===== src/rtl/seq_multiplier_pkg.sv =====
// Shared state encodings and default operand width for the sequential multiplier.
package seq_multiplier_pkg;

  localparam int DEFAULT_WIDTH = 16;

  typedef enum logic [1:0] {
    IDLE = 2'd0,
    RUN  = 2'd1,
    DONE = 2'd2
  } state_t;

endpackage


===== src/rtl/mul_step.sv =====
// One radix-2 shift-add step: conditionally add the multiplicand into the upper
// half of the accumulator, then shift the whole {hi, lo} pair right by one bit.
module mul_step #(
  parameter int WIDTH = 16
) (
  input  logic [WIDTH-1:0] mcand,
  input  logic [WIDTH-1:0] acc_hi,
  input  logic [WIDTH-1:0] acc_lo,
  output logic [WIDTH-1:0] next_hi,
  output logic [WIDTH-1:0] next_lo
);

  logic [WIDTH:0] sum;

  // The extra sum bit holds the carry so the shifted result never overflows.
  always_comb begin
    sum     = {1'b0, acc_hi} + ({1'b0, mcand} & {(WIDTH+1){acc_lo[0]}});
    next_hi = sum[WIDTH:1];
    next_lo = {sum[0], acc_lo[WIDTH-1:1]};
  end

endmodule


===== src/rtl/seq_multiplier.sv =====
// Sequential radix-2 shift-add multiplier, one product per WIDTH+2 cycles.
// Define SEQ_MUL_SIGNED_EN to honour sgn (two's-complement operands).
module seq_multiplier
  import seq_multiplier_pkg::*;
#(
  parameter int WIDTH = DEFAULT_WIDTH
) (
  input  logic               clk,
  input  logic               rst,
  input  logic               in_valid,
  output logic               in_ready,
  input  logic [WIDTH-1:0]   a,
  input  logic [WIDTH-1:0]   b,
  input  logic               sgn,
  output logic               out_valid,
  input  logic               out_ready,
  output logic [2*WIDTH-1:0] m
);

  localparam int CW = $clog2(WIDTH) + 1;

  state_t             state;
  state_t             state_next;
  logic [CW-1:0]      cnt;
  logic [WIDTH-1:0]   mcand;
  logic [WIDTH-1:0]   acc_hi;
  logic [WIDTH-1:0]   acc_lo;
  logic [WIDTH-1:0]   step_hi;
  logic [WIDTH-1:0]   step_lo;
  logic [WIDTH-1:0]   a_mag;
  logic [WIDTH-1:0]   b_mag;
  logic [2*WIDTH-1:0] product;
  logic [2*WIDTH-1:0] m_next;
  logic               last_step;

  assign last_step = (cnt == CW'(1));
  assign product   = {step_hi, step_lo};

`ifdef SEQ_MUL_SIGNED_EN
  logic neg;
  logic neg_q;

  // Work on magnitudes; the sign is reapplied once when the product lands in m.
  always_comb begin
    a_mag = (sgn && a[WIDTH-1]) ? -a : a;
    b_mag = (sgn && b[WIDTH-1]) ? -b : b;
    neg   = sgn & (a[WIDTH-1] ^ b[WIDTH-1]);
  end

  always_ff @(posedge clk) begin
    if (rst)
      neg_q <= 1'b0;
    else if (state == IDLE && in_valid)
      neg_q <= neg;
  end

  assign m_next = neg_q ? -product : product;
`else
  logic unused_sgn;

  assign unused_sgn = sgn;
  assign a_mag      = a;
  assign b_mag      = b;
  assign m_next     = product;
`endif

  mul_step #(.WIDTH(WIDTH)) u_step (
    .mcand   (mcand),
    .acc_hi  (acc_hi),
    .acc_lo  (acc_lo),
    .next_hi (step_hi),
    .next_lo (step_lo)
  );

  always_ff @(posedge clk) begin
    if (rst)
      state <= IDLE;
    else
      state <= state_next;
  end

  always_comb begin
    state_next = state;
    in_ready   = 1'b0;
    out_valid  = 1'b0;
    case (state)
      IDLE: begin
        in_ready = 1'b1;
        if (in_valid)
          state_next = RUN;
      end
      RUN: begin
        if (last_step)
          state_next = DONE;
      end
      DONE: begin
        out_valid = 1'b1;
        if (out_ready)
          state_next = IDLE;
      end
      default: state_next = IDLE;
    endcase
  end

  // m only changes on entry to DONE, so it is stable for the whole handshake.
  always_ff @(posedge clk) begin
    if (rst) begin
      cnt    <= '0;
      mcand  <= '0;
      acc_hi <= '0;
      acc_lo <= '0;
      m      <= '0;
    end else begin
      case (state)
        IDLE: begin
          if (in_valid) begin
            mcand  <= a_mag;
            acc_hi <= '0;
            acc_lo <= b_mag;
            cnt    <= CW'(WIDTH);
          end
        end
        RUN: begin
          acc_hi <= step_hi;
          acc_lo <= step_lo;
          cnt    <= cnt - CW'(1);
          if (last_step)
            m <= m_next;
        end
        default: ;
      endcase
    end
  end

endmodule


===== config.mk =====
export PLATFORM = ihp-sg13g2
export DESIGN_NAME = seq_multiplier
export DESIGN_NICKNAME = d
export VERILOG_FILES = /design/src/rtl/seq_multiplier_pkg.sv /design/src/rtl/mul_step.sv /design/src/rtl/seq_multiplier.sv
export SDC_FILE = /design/constraint.sdc
export NUM_CORES = 1
export LEC_CHECK = 0
export BUFFER_PORTS_ARGS = -buffer_cell sg13g2_buf_2
export CORE_MARGIN = 24
export CORE_UTILIZATION = 59
export CTS_BUF_LIST = sg13g2_buf_8
export CTS_CLUSTER_SIZE = 4
export DETAILED_ROUTE_END_ITERATION = 16
export HOLD_SLACK_MARGIN = 0.06
export PLACE_DENSITY = 0.88
export SYNTH_ARGS = -nofsm -noshare
export SYNTH_HDL_FRONTEND = slang
export SYNTH_SLANG_ARGS = --single-unit

===== constraint.sdc =====
create_clock -name clk -period 2.7 [get_ports clk]
set_clock_uncertainty 0.1 [all_clocks]
set_input_delay 0.135 -clock clk [delete_from_list [all_inputs] [get_ports clk]]
set_output_delay 0.135 -clock clk [all_outputs]
set_load 0.005 [all_outputs]

==> results_dict.tcl, run 1 <==
set metrics [dict create \
    status "complete, but fails checks" \
    violations "fanout limit" \
    die_h_um 173 \
    hold_viol 0 \
    final-setup-viol-count 0 \
    power_uw 2890 \
    n_tap_cell 0 \
    crit_buf_inv 1 \
    preCtsSetupSlack_ns 0.630 \
    power_leakage_uw 0.311 \
    syn_to_final_growth_pct 20.1 \
    yosysUniqueCellTypes 35 \
    path_clk_slew_ns 0.03 \
    cts.sinks 87 \
    layout_commonest_cell "nand2_1" \
    hold_ws_ns 0.0681 \
    antenna_found_initial 0 \
    crit_required_ns 2.71 \
    start_util 0.612 \
    syn_avg_cell_area_um2 14.4 \
    syn_inst 644 \
    grtUsageTotal 0.0909 \
    drc 0 \
    worst-slew-pin-transition_ns 0.404 \
    drive_gt1_frac 0.114 \
    ir_drop_mv 5.90 \
    die_w_um 173 \
    cts_tree "done" \
    cts_buffers 17 \
    numPortBuffers 69 \
    design.core.area_um2 15200 \
    grt_pass1_wl_um 32400 \
    viasPerCell 5.97 \
    fin_crit_ns 2.11 \
    rsz0062_at_grt "false" \
    ant_nets 0 \
    drtPass1Iterations 4 \
    wl_um 20100 \
    max_slew_margin 0.839 \
    dp_hpwl_um 15100 \
    placementRows 32 \
    powerDensity_nw_per_um2 259 \
    via_count 4997 \
    hp-class "input port to flip-flop" \
    cts_root_buf "buf_8" \
    io_pins 71 \
    grt_overflow 0 \
    most-common-layout-cells "134 x nand2_1, 87 x dfrbpq_1, 87 x tiehi" \
    yosysWarnings 1 \
    slowest_stage "dfrbpq_1" \
    finalMaxSlewViolations 0 \
    synth_area_um2 9280 \
    path_max_fanout 7 \
    cpPeakStageDelay_ns 0.24 \
    worstPathArrival_ns 2.12 \
    seq_area_frac_synth 0.459 \
    end_kind "flip-flop" \
    insertedDiodeCount 0 \
    grt_max_degree 17 \
    place_congestion 0.498 \
    crit_type "flip-flop to flip-flop" \
    worstPathCellList "a22oi_1 > o21ai_1 > a21oi_2 > a221oi_1 > buf_1 > a21o_2 > a221oi_1 > o21ai_1 > a21o_2 > xnor2_1 > a21oi_1" \
    routedWlPerCell_um 24.0 \
    maxCapViolCount 0 \
    cp_top_family "compound AO/OA/AOI/OAI gates" \
    tns_ns 0 \
    layout_setup_ws_ns 0.589 \
    fmax_mhz 474 \
    ctsHtreeMaxLevel 4 \
    nNetsFinal 867 \
    grt_pass1_vias 4877 \
    ys_seq_elements 87 \
    dieArea_um2 30100 \
    insertion_delay_ns 0.23 \
    drt_iter0_drc 360 \
    clockBufferDepth 2 \
    drv_fanout 1 \
    final.period_utilization 0.782 \
    start_kind "flip-flop" \
]
power breakdown:
| part | switching, uW | internal (uW) |
|---|---|---|
| registers | 32.1 | 1810 |
| clock network | 352 | 469 |
| logic | 139 | 89.2 |
path summary, 6_finish.rpt:
| path | from | endpoint | slack, ns | cells after the start |
|---|---|---|---|---|
| worst min register to register | m[24]$_SDFFE_PP0P_ | m[24]$_SDFFE_PP0P_ | 0.19 | 2 |
| worst max register to register | mcand[1]$_SDFFE_PP0P_ | m[29]$_SDFFE_PP0P_ | 0.59 | 11 |
| worst min-delay path | b[11] | acc_lo[11]$_SDFFE_PP0P_ | 0.07 | 5 |
| worst max-delay path | mcand[1]$_SDFFE_PP0P_ | m[29]$_SDFFE_PP0P_ | 0.59 | 11 |
state kept, by name (all words and copies together) (netlist names):
signal and count:
state 2, cnt 5, mcand 16, acc_hi 16, acc_lo 16, m 32
tightest hold or removal path, cell delays in order:
cell and delay [ns]:
buf_2 0.06, nand2_1 0.03, a21oi_1 0.06, a21oi_1 0.05
nor2_1 0.04
cell usage after synthesis, drive strengths merged:
master  instances  share of area
nor2b           6         0.0059
dfrbpq         87           0.46
nor4            3         0.0035
mux2            1         0.0020
nand2b          7         0.0074
inv            13         0.0078
nand3b          3         0.0041
nand2         134           0.10
nand4           4         0.0047
a221oi         10          0.016
o21ai          22          0.022
a22oi          22          0.026
nand3          16          0.016
xor2           10          0.016
buf            58          0.058
and2           23          0.022
or3             2         0.0029
and3            2         0.0027
nor3           19          0.020
xnor2          21          0.033
nor2           78          0.061
a21o           11          0.015
a21oi          83          0.082
or2             8         0.0080
tiehi           1        0.00078
per-stage QoR:
step	utilization	instances	cell area, um2
floorplan	-	730	9900
global route	0.736	837	11100
CTS	0.733	835	11100
detailed placement	0.682	789	10300
global placement	0.682	789	10300
finish	0.736	837	11100
metal layers:
layer | GRT usage | wire length (um)
Metal5 | 0 | 11
Metal4 | 0.00335 | 1570
Metal3 | 0.119 | 7400
Metal2 | 0.257 | 11100
area by class of cell:
class | count | area, um2
clock buffer | 17 | 401
inverter | 13 | 72.6
fill | 689 | 4010
multi-input combinational | 485 | 4400
timing repair buffer | 139 | 1330
sequential | 87 | 4260
tie | 87 | 631
clock inverter | 9 | 49.0
kinds of logic (layout without fill, tap and decap cells):
family / after synthesis / after routing / synth area share
xor+xnor: 31 / 31 / 0.0485
mux: 1 / 1 / 0.00196
simple gates: 305 / 305 / 0.263
other cells: 1 / 87 / 0.000782
buf+inv: 71 / 178 / 0.0659
flops: 87 / 87 / 0.459
compound gates: 148 / 148 / 0.160
what timing repair did:
action	4_1_cts	5_1_grt
endpoints found under the hold margin	20	2
setup buffers	0	0
hold buffers	20	2
gates resized for setup	0	0
No activity file was read; power rests on OpenSTA's default activity.
==> inputs of run 2 (changes only) <==
--- a/config.mk
+++ b/config.mk
@@ -5,14 +5,15 @@
 export SDC_FILE = /design/constraint.sdc
 export NUM_CORES = 1
 export LEC_CHECK = 0
+export ABC_AREA = 1
 export BUFFER_PORTS_ARGS = -buffer_cell sg13g2_buf_2
 export CORE_MARGIN = 24
-export CORE_UTILIZATION = 59
+export CORE_UTILIZATION = 53
 export CTS_BUF_LIST = sg13g2_buf_8
 export CTS_CLUSTER_SIZE = 4
 export DETAILED_ROUTE_END_ITERATION = 16
 export HOLD_SLACK_MARGIN = 0.06
-export PLACE_DENSITY = 0.88
+export PLACE_DENSITY = 0.85
 export SYNTH_ARGS = -nofsm -noshare
 export SYNTH_HDL_FRONTEND = slang
 export SYNTH_SLANG_ARGS = --single-unit
==> constraint.sdc (replaced) <==
create_clock -name clk -period 1.8 [get_ports clk]
set_clock_uncertainty 0.1 [all_clocks]
set_input_delay 0.09 -clock clk [delete_from_list [all_inputs] [get_ports clk]]
set_output_delay 0.09 -clock clk [all_outputs]
set_load 0.005 [all_outputs]
==> results_dict.tcl, run 2 <==
set metrics [dict create \
    status "complete, but fails checks" \
    violations "fanout limit, setup timing" \
    regToRegSetupSlack_ns -0.16 \
    grt_pass1_vias 4469 \
    die_h_um 172 \
    design.core.area_um2 15000 \
    syn_avg_cell_area_um2 14.9 \
    clockBufferDepth 2 \
    cts_root_buf "buf_8" \
    dieArea_um2 29700 \
    preCtsSetupSlack_ns -0.157 \
    numPortBuffers 69 \
    cts_buffers 17 \
    start_kind "flip-flop" \
    path_max_fanout 7 \
    fin_crit_ns 1.96 \
    wl_um 17400 \
    yosysWarnings 1 \
    die_w_um 172 \
    path_clk_slew_ns 0.03 \
    max_slew_margin 0.898 \
    crit_required_ns 1.80 \
    worst-slew-pin-transition_ns 0.256 \
    p_comb_frac 0.097 \
    yosys-top-cells-area "dfrbpq_1 52%, a21oi_1 12%, o21ai_1 8.4%" \
    nNetsFinal 840 \
    hold_viol 0 \
    worstPathCellList "nand2_2 > nor2b_2 > a21oi_2 > nand2_2 > nand3_1 > nand2_2 > buf_1 > nand2_2 > o21ai_1 > nand2_2 > nand2_2 > nand3_1 > nand2_2 > nand2_2 > nand2_2 > nand3_1 > nand2_2 > nand2_2 > nand2_2 > nand3_1 > a21oi_2" \
    crit_buf_inv 1 \
    most-common-layout-cells "103 x a21oi_1, 87 x tiehi, 86 x dfrbpq_1" \
    design_area_um2 10800 \
    synth_common_cells "107 x a21oi_1, 87 x dfrbpq_1, 76 x o21ai_1, 70 x inv_1, 46 x nand2_1" \
    n_tap_cell 0 \
    grt_overflow 0 \
    worstPathArrival_ns 1.96 \
    maxCapViolCount 0 \
    syn_to_final_growth_pct 31.6 \
    placementRows 32 \
    hp-class "input port to flip-flop" \
    grt_max_degree 17 \
    synth_ff_type "dfrbpq_1" \
    rsz0062_at_grt "true" \
    ys_seq_elements 87 \
    io_pins 71 \
    antenna_found_initial 0 \
    tns_ns -0.861 \
    worst_path_most_repeated_cell "nand2_2" \
    synth_area_um2 8210 \
    drc 0 \
    layout_commonest_cell "a21oi_1" \
    final-setup-viol-count 10 \
    largest_reg_flops 32 \
    start_util 0.546 \
    seq_area_frac_synth 0.519 \
    fill_cells 669 \
    insertedDiodeCount 0 \
    p_seq_frac 0.630 \
    ctsHtreeMaxLevel 4 \
    slowest_stage "dfrbpq_2" \
    cts_tree "done" \
    end_kind "flip-flop" \
    drive_gt1_frac 0.163 \
    ant_nets 0 \
    drtPass1Iterations 5 \
    routedWlPerCell_um 21.5 \
    synth.most_common_cell "a21oi_1" \
    final.period_utilization 1.09 \
    power_uw 4450 \
    syn_inst 550 \
    grt_pass1_wl_um 27400 \
    drt_iter0_drc 363 \
    grtUsageTotal 0.0804 \
    layout_setup_ws_ns -0.158 \
    fmax_mhz 511 \
    yosys.area.top_type "dfrbpq_1" \
    clock_power_share 0.273 \
    internal-power_uw 3640 \
    via_count 4429 \
    ir_drop_mv 8.42 \
    viasPerCell 5.47 \
    top_register "m" \
    powerDensity_nw_per_um2 412 \
    placed_cell_area_um2 9660 \
    dp_hpwl_um 12400 \
    place_congestion 0.480 \
    cts.sinks 87 \
    cp_top_family "simple AND/OR/NAND/NOR gates" \
    p_switching_uw 813 \
    finalMaxSlewViolations 0 \
    p_sw_frac 0.183 \
    yosysUniqueCellTypes 27 \
    power_leakage_uw 0.340 \
    yosysTopAreaCellShare 0.519 \
    crit_type "flip-flop to flip-flop" \
    insertion_delay_ns 0.23 \
    cpPeakStageDelay_ns 0.24 \
    drv_fanout 1 \
]
==> run 2: metal layers <==
metal | vias up | GRT usage | part of all wire | wire [um]
Metal2 | 1997 | 0.220 | 0.57 | 9980
Metal3 | 130 | 0.114 | 0.39 | 6720
Metal5 | - | 0 | 0.00040 | 7
Metal4 | 2 | 0.000306 | 0.040 | 702
Metal1 | 2300 | - | - | -
==> run 2: path summary, 6_finish.rpt <==
| kind | start | to | cells after the start |
|---|---|---|---|
| max | acc_lo[0]$_SDFFE_PP0P_ | acc_hi[15]$_SDFFE_PP0P_ | 21 |
| min | rst | acc_hi[0]$_SDFFE_PP0P_ | 3 |
| max reg2reg | acc_lo[0]$_SDFFE_PP0P_ | acc_hi[15]$_SDFFE_PP0P_ | 21 |
| min reg2reg | acc_hi[10]$_SDFFE_PP0P_ | acc_hi[10]$_SDFFE_PP0P_ | 2 |
==> run 2: kinds of logic after synthesis <==
group,Yosys count,share of synthesized area
compound gates,189,0.212
other cells,1,0.000884
simple gates,155,0.161
xor+xnor,12,0.0212
buf+inv,106,0.0851
flops,87,0.519
==> run 2: worst register-to-register path: stages (launching register included) <==
cell	delay, ns
dfrbpq_2	0.24
nand2_2	0.07
nor2b_2	0.07
a21oi_2	0.07
nand2_2	0.04
nand3_1	0.10
nand2_2	0.06
buf_1	0.08
nand2_2	0.06
o21ai_1	0.15
nand2_2	0.07
nand2_2	0.05
nand3_1	0.09
nand2_2	0.06
nand2_2	0.05
nand2_2	0.04
nand3_1	0.09
nand2_2	0.06
nand2_2	0.06
nand2_2	0.04
nand3_1	0.10
a21oi_2	0.08
==> run 2: final cells by class <==
class / count / area [um2] / share of cell area
Clock buffer: 17 / 401 / 0.0371
Clock inverter: 9 / 49.0 / 0.00454
Inverter: 72 / 399 / 0.0370
Multi-Input combinational cell: 356 / 3280 / 0.303
Sequential cell: 87 / 4260 / 0.395
Tie cell: 87 / 631 / 0.0585
Timing Repair Buffer: 182 / 1780 / 0.165
==> run 2: through the flow <==
stage	util	std cells	hold slack [ns]
floorplan	-	636	0.0894
global placement	0.642	740	0.155
detailed placement	0.642	740	0.157
CTS	0.712	804	0.0832
global route	0.718	810	0.0930
finish	0.718	810	0.0976
==> run 2: power groups by stage <==
stage | clock network (uW) | registers (uW) | logic, uW
4_1_cts | 1220 | 2800 | 412
2_1_floorplan | 0 | 2810 | 249
3_3_place_gp | 0 | 2820 | 347
3_5_place_dp | 0 | 2830 | 360
5_1_grt | 1300 | 2810 | 479
6_report | 1210 | 2800 | 430
==> run 2: repair_timing <==
| action | in CTS | in global routing |
|---|---|---|
| hold endpoints to repair | 35 | 0 |
| hold buffers | 34 | 0 |
| pin swaps | 1 | 7 |
| setup endpoints to repair | 10 | 13 |
| setup buffers | 4 | 9 |
| resized for setup | 4 | 13 |
==> inputs of run 3 (changes only) <==
--- a/config.mk
+++ b/config.mk
@@ -5,10 +5,9 @@
 export SDC_FILE = /design/constraint.sdc
 export NUM_CORES = 1
 export LEC_CHECK = 0
-export ABC_AREA = 1
 export BUFFER_PORTS_ARGS = -buffer_cell sg13g2_buf_2
 export CORE_MARGIN = 24
-export CORE_UTILIZATION = 53
+export CORE_UTILIZATION = 54
 export CTS_BUF_LIST = sg13g2_buf_8
 export CTS_CLUSTER_SIZE = 4
 export DETAILED_ROUTE_END_ITERATION = 16
==> results_dict.tcl, run 3 (synthesized netlist as in run 1, its figures left out) <==
set metrics [dict create \
    antenna_found_initial 0 \
    path_max_fanout 4 \
    final_util 0.707 \
    fmax_mhz 496 \
    hp-class "input port to flip-flop" \
    worst-slew-pin-transition_ns 0.414 \
    maxCapViolCount 0 \
    crit_start "mcand[1]$_SDFFE_PP0P_" \
    syn_to_final_growth_pct 28.3 \
    die_w_um 179 \
    grt_pass1_wl_um 34800 \
    io_pins 71 \
    layout_setup_ws_ns -0.216 \
    power_leakage_uw 0.383 \
    final-setup-viol-count 20 \
    via_count 5463 \
    viasPerCell 5.98 \
    powerDensity_nw_per_um2 368 \
    insertedDiodeCount 0 \
    rr_worst_depth 13 \
    dp_hpwl_um 15700 \
    die_h_um 179 \
    hold_depth 4 \
    dieArea_um2 32100 \
    wl_um 22200 \
    ant_nets 0 \
    drc 0 \
    start_kind "flip-flop" \
    design_area_um2 11900 \
    r2r_end "acc_hi[15]$_SDFFE_PP0P_" \
    grt_max_degree 17 \
    grt_overflow 0 \
    start_util 0.551 \
    slowest_stage "a221oi_1" \
    grtUsageTotal 0.0948 \
    critPathCapture "acc_hi[15]$_SDFFE_PP0P_" \
    largest_reg_flops 32 \
    placementRows 34 \
    place_congestion 0.529 \
    worstPathCellList "a22oi_1 > o21ai_1 > buf_2 > a21oi_2 > a221oi_1 > buf_2 > or2_1 > buf_1 > a221oi_1 > nor3_2 > a221oi_1 > a21o_1 > nand3_1" \
    finalMaxSlewViolations 0 \
    preCtsSetupSlack_ns -0.116 \
    regArea_um2 4270 \
    ir_drop_mv 5.26 \
    cts_tree "done" \
    top_register "m" \
    regToRegSetupSlack_ns -0.22 \
    fin_cells 913 \
    cts_buffers 17 \
    routedWlPerCell_um 24.3 \
    dp_cells 825 \
    crit_required_ns 1.81 \
    rr_startpoint "mcand[1]$_SDFFE_PP0P_" \
    hold_ws_ns 0.149 \
    design.core.area_um2 16800 \
    end_kind "flip-flop" \
    n_tap_cell 0 \
    placed_cell_area_um2 10600 \
    hold_viol 0 \
    multi_input_area_um2 4460 \
    cts_root_buf "buf_8" \
    violations "fanout limit, setup timing" \
    rsz0062_at_grt "true" \
    nNetsFinal 943 \
    fill_cells 776 \
    drtPass1Iterations 4 \
    drive_gt1_frac 0.135 \
    status "complete, but fails checks" \
    worst_path_most_repeated_cell "a221oi_1" \
    path_clk_slew_ns 0.03 \
    final.period_utilization 1.12 \
    fin_crit_ns 2.02 \
    grt_pass1_vias 5334 \
    crit_type "flip-flop to flip-flop" \
    most-common-layout-cells "133 x nand2_1, 101 x buf_1, 87 x tiehi" \
    clockBufferDepth 2 \
    drv_fanout 1 \
    cts.sinks 87 \
    max_slew_margin 0.835 \
    ctsHtreeMaxLevel 4 \
    layout_commonest_cell "nand2_1" \
    cpPeakStageDelay_ns 0.23 \
    worstPathArrival_ns 2.02 \
    drt_iter0_drc 424 \
    insertion_delay_ns 0.23 \
    numPortBuffers 69 \
]
run 3: cell count changes in the layout (fill, tap and decap cells not counted), sizes merged, moves of 15 or more:
cell | before | now
a21oi | 109 | 83
a22oi | 0 | 22
and2 | 4 | 23
buf | 165 | 198
inv | 81 | 22
nand2 | 67 | 134
nor2 | 35 | 78
o21ai | 76 | 22
xnor2 | 6 | 21
run 3: final cells by class:
type	count	area share
Clock inverter	9	0.00412
Clock buffer	17	0.0337
Timing Repair Buffer	215	0.169
Tie cell	87	0.0530
Multi-Input combinational cell	485	0.375
Sequential cell	87	0.359
Inverter	13	0.00610
run 3: worst max-delay path, delay by kind of cell (launching register included):
kind | cells | cell delay, ns
flops | 1 | 0.20
simple gates | 3 | 0.29
compound gates | 7 | 1.01
buf+inv | 3 | 0.30
run 3: stage by stage:
| step | TNS (ns) | power, uW |
|---|---|---|
| floorplan | 0 | 2980 |
| global placement | -0.00480 | 3080 |
| detailed placement | -0.909 | 3090 |
| CTS | -0.174 | 4370 |
| global route | -4.13 | 4510 |
| finish | -2.18 | 4380 |
run 3: repair_timing:
action	in CTS	in global routing
pin swaps	21	43
endpoints found under the hold margin	36	0
setup endpoints to repair	17	23
hold buffers	34	0
resized for setup	6	16
setup buffers	20	15
run 3: report_power, final:
part | switching, uW | internal (uW)
Clock | 530 | 703
Combinational | 229 | 158
Sequential | 46.3 | 2710
Total | 805 | 3570
run 3: layer usage:
| layer | up-vias | share of wire | GRT usage | wire length, um |
|---|---|---|---|---|
| Metal1 | 2659 | - | - | - |
| Metal2 | 2470 | 0.54 | 0.263 | 11900 |
| Metal3 | 330 | 0.37 | 0.127 | 8290 |
| Metal4 | 4 | 0.087 | 0.00657 | 1940 |
| Metal5 | - | 0.0015 | 0 | 33 |
run 3: how the worst min path moves through the flow:
stage              from                     to  slack, ns
6_report       in_valid  mcand[2]$_SDFFE_PP0P_       0.15
3_3_place_gp        rst     m[10]$_SDFFE_PP0P_       0.14
2_1_floorplan      a[0]  mcand[0]$_SDFFE_PP0P_        0.1
5_1_grt        in_valid    cnt[1]$_SDFFE_PP0P_       0.15
3_5_place_dp        rst     m[10]$_SDFFE_PP0P_       0.15
4_1_cts        in_valid  mcand[2]$_SDFFE_PP0P_       0.13
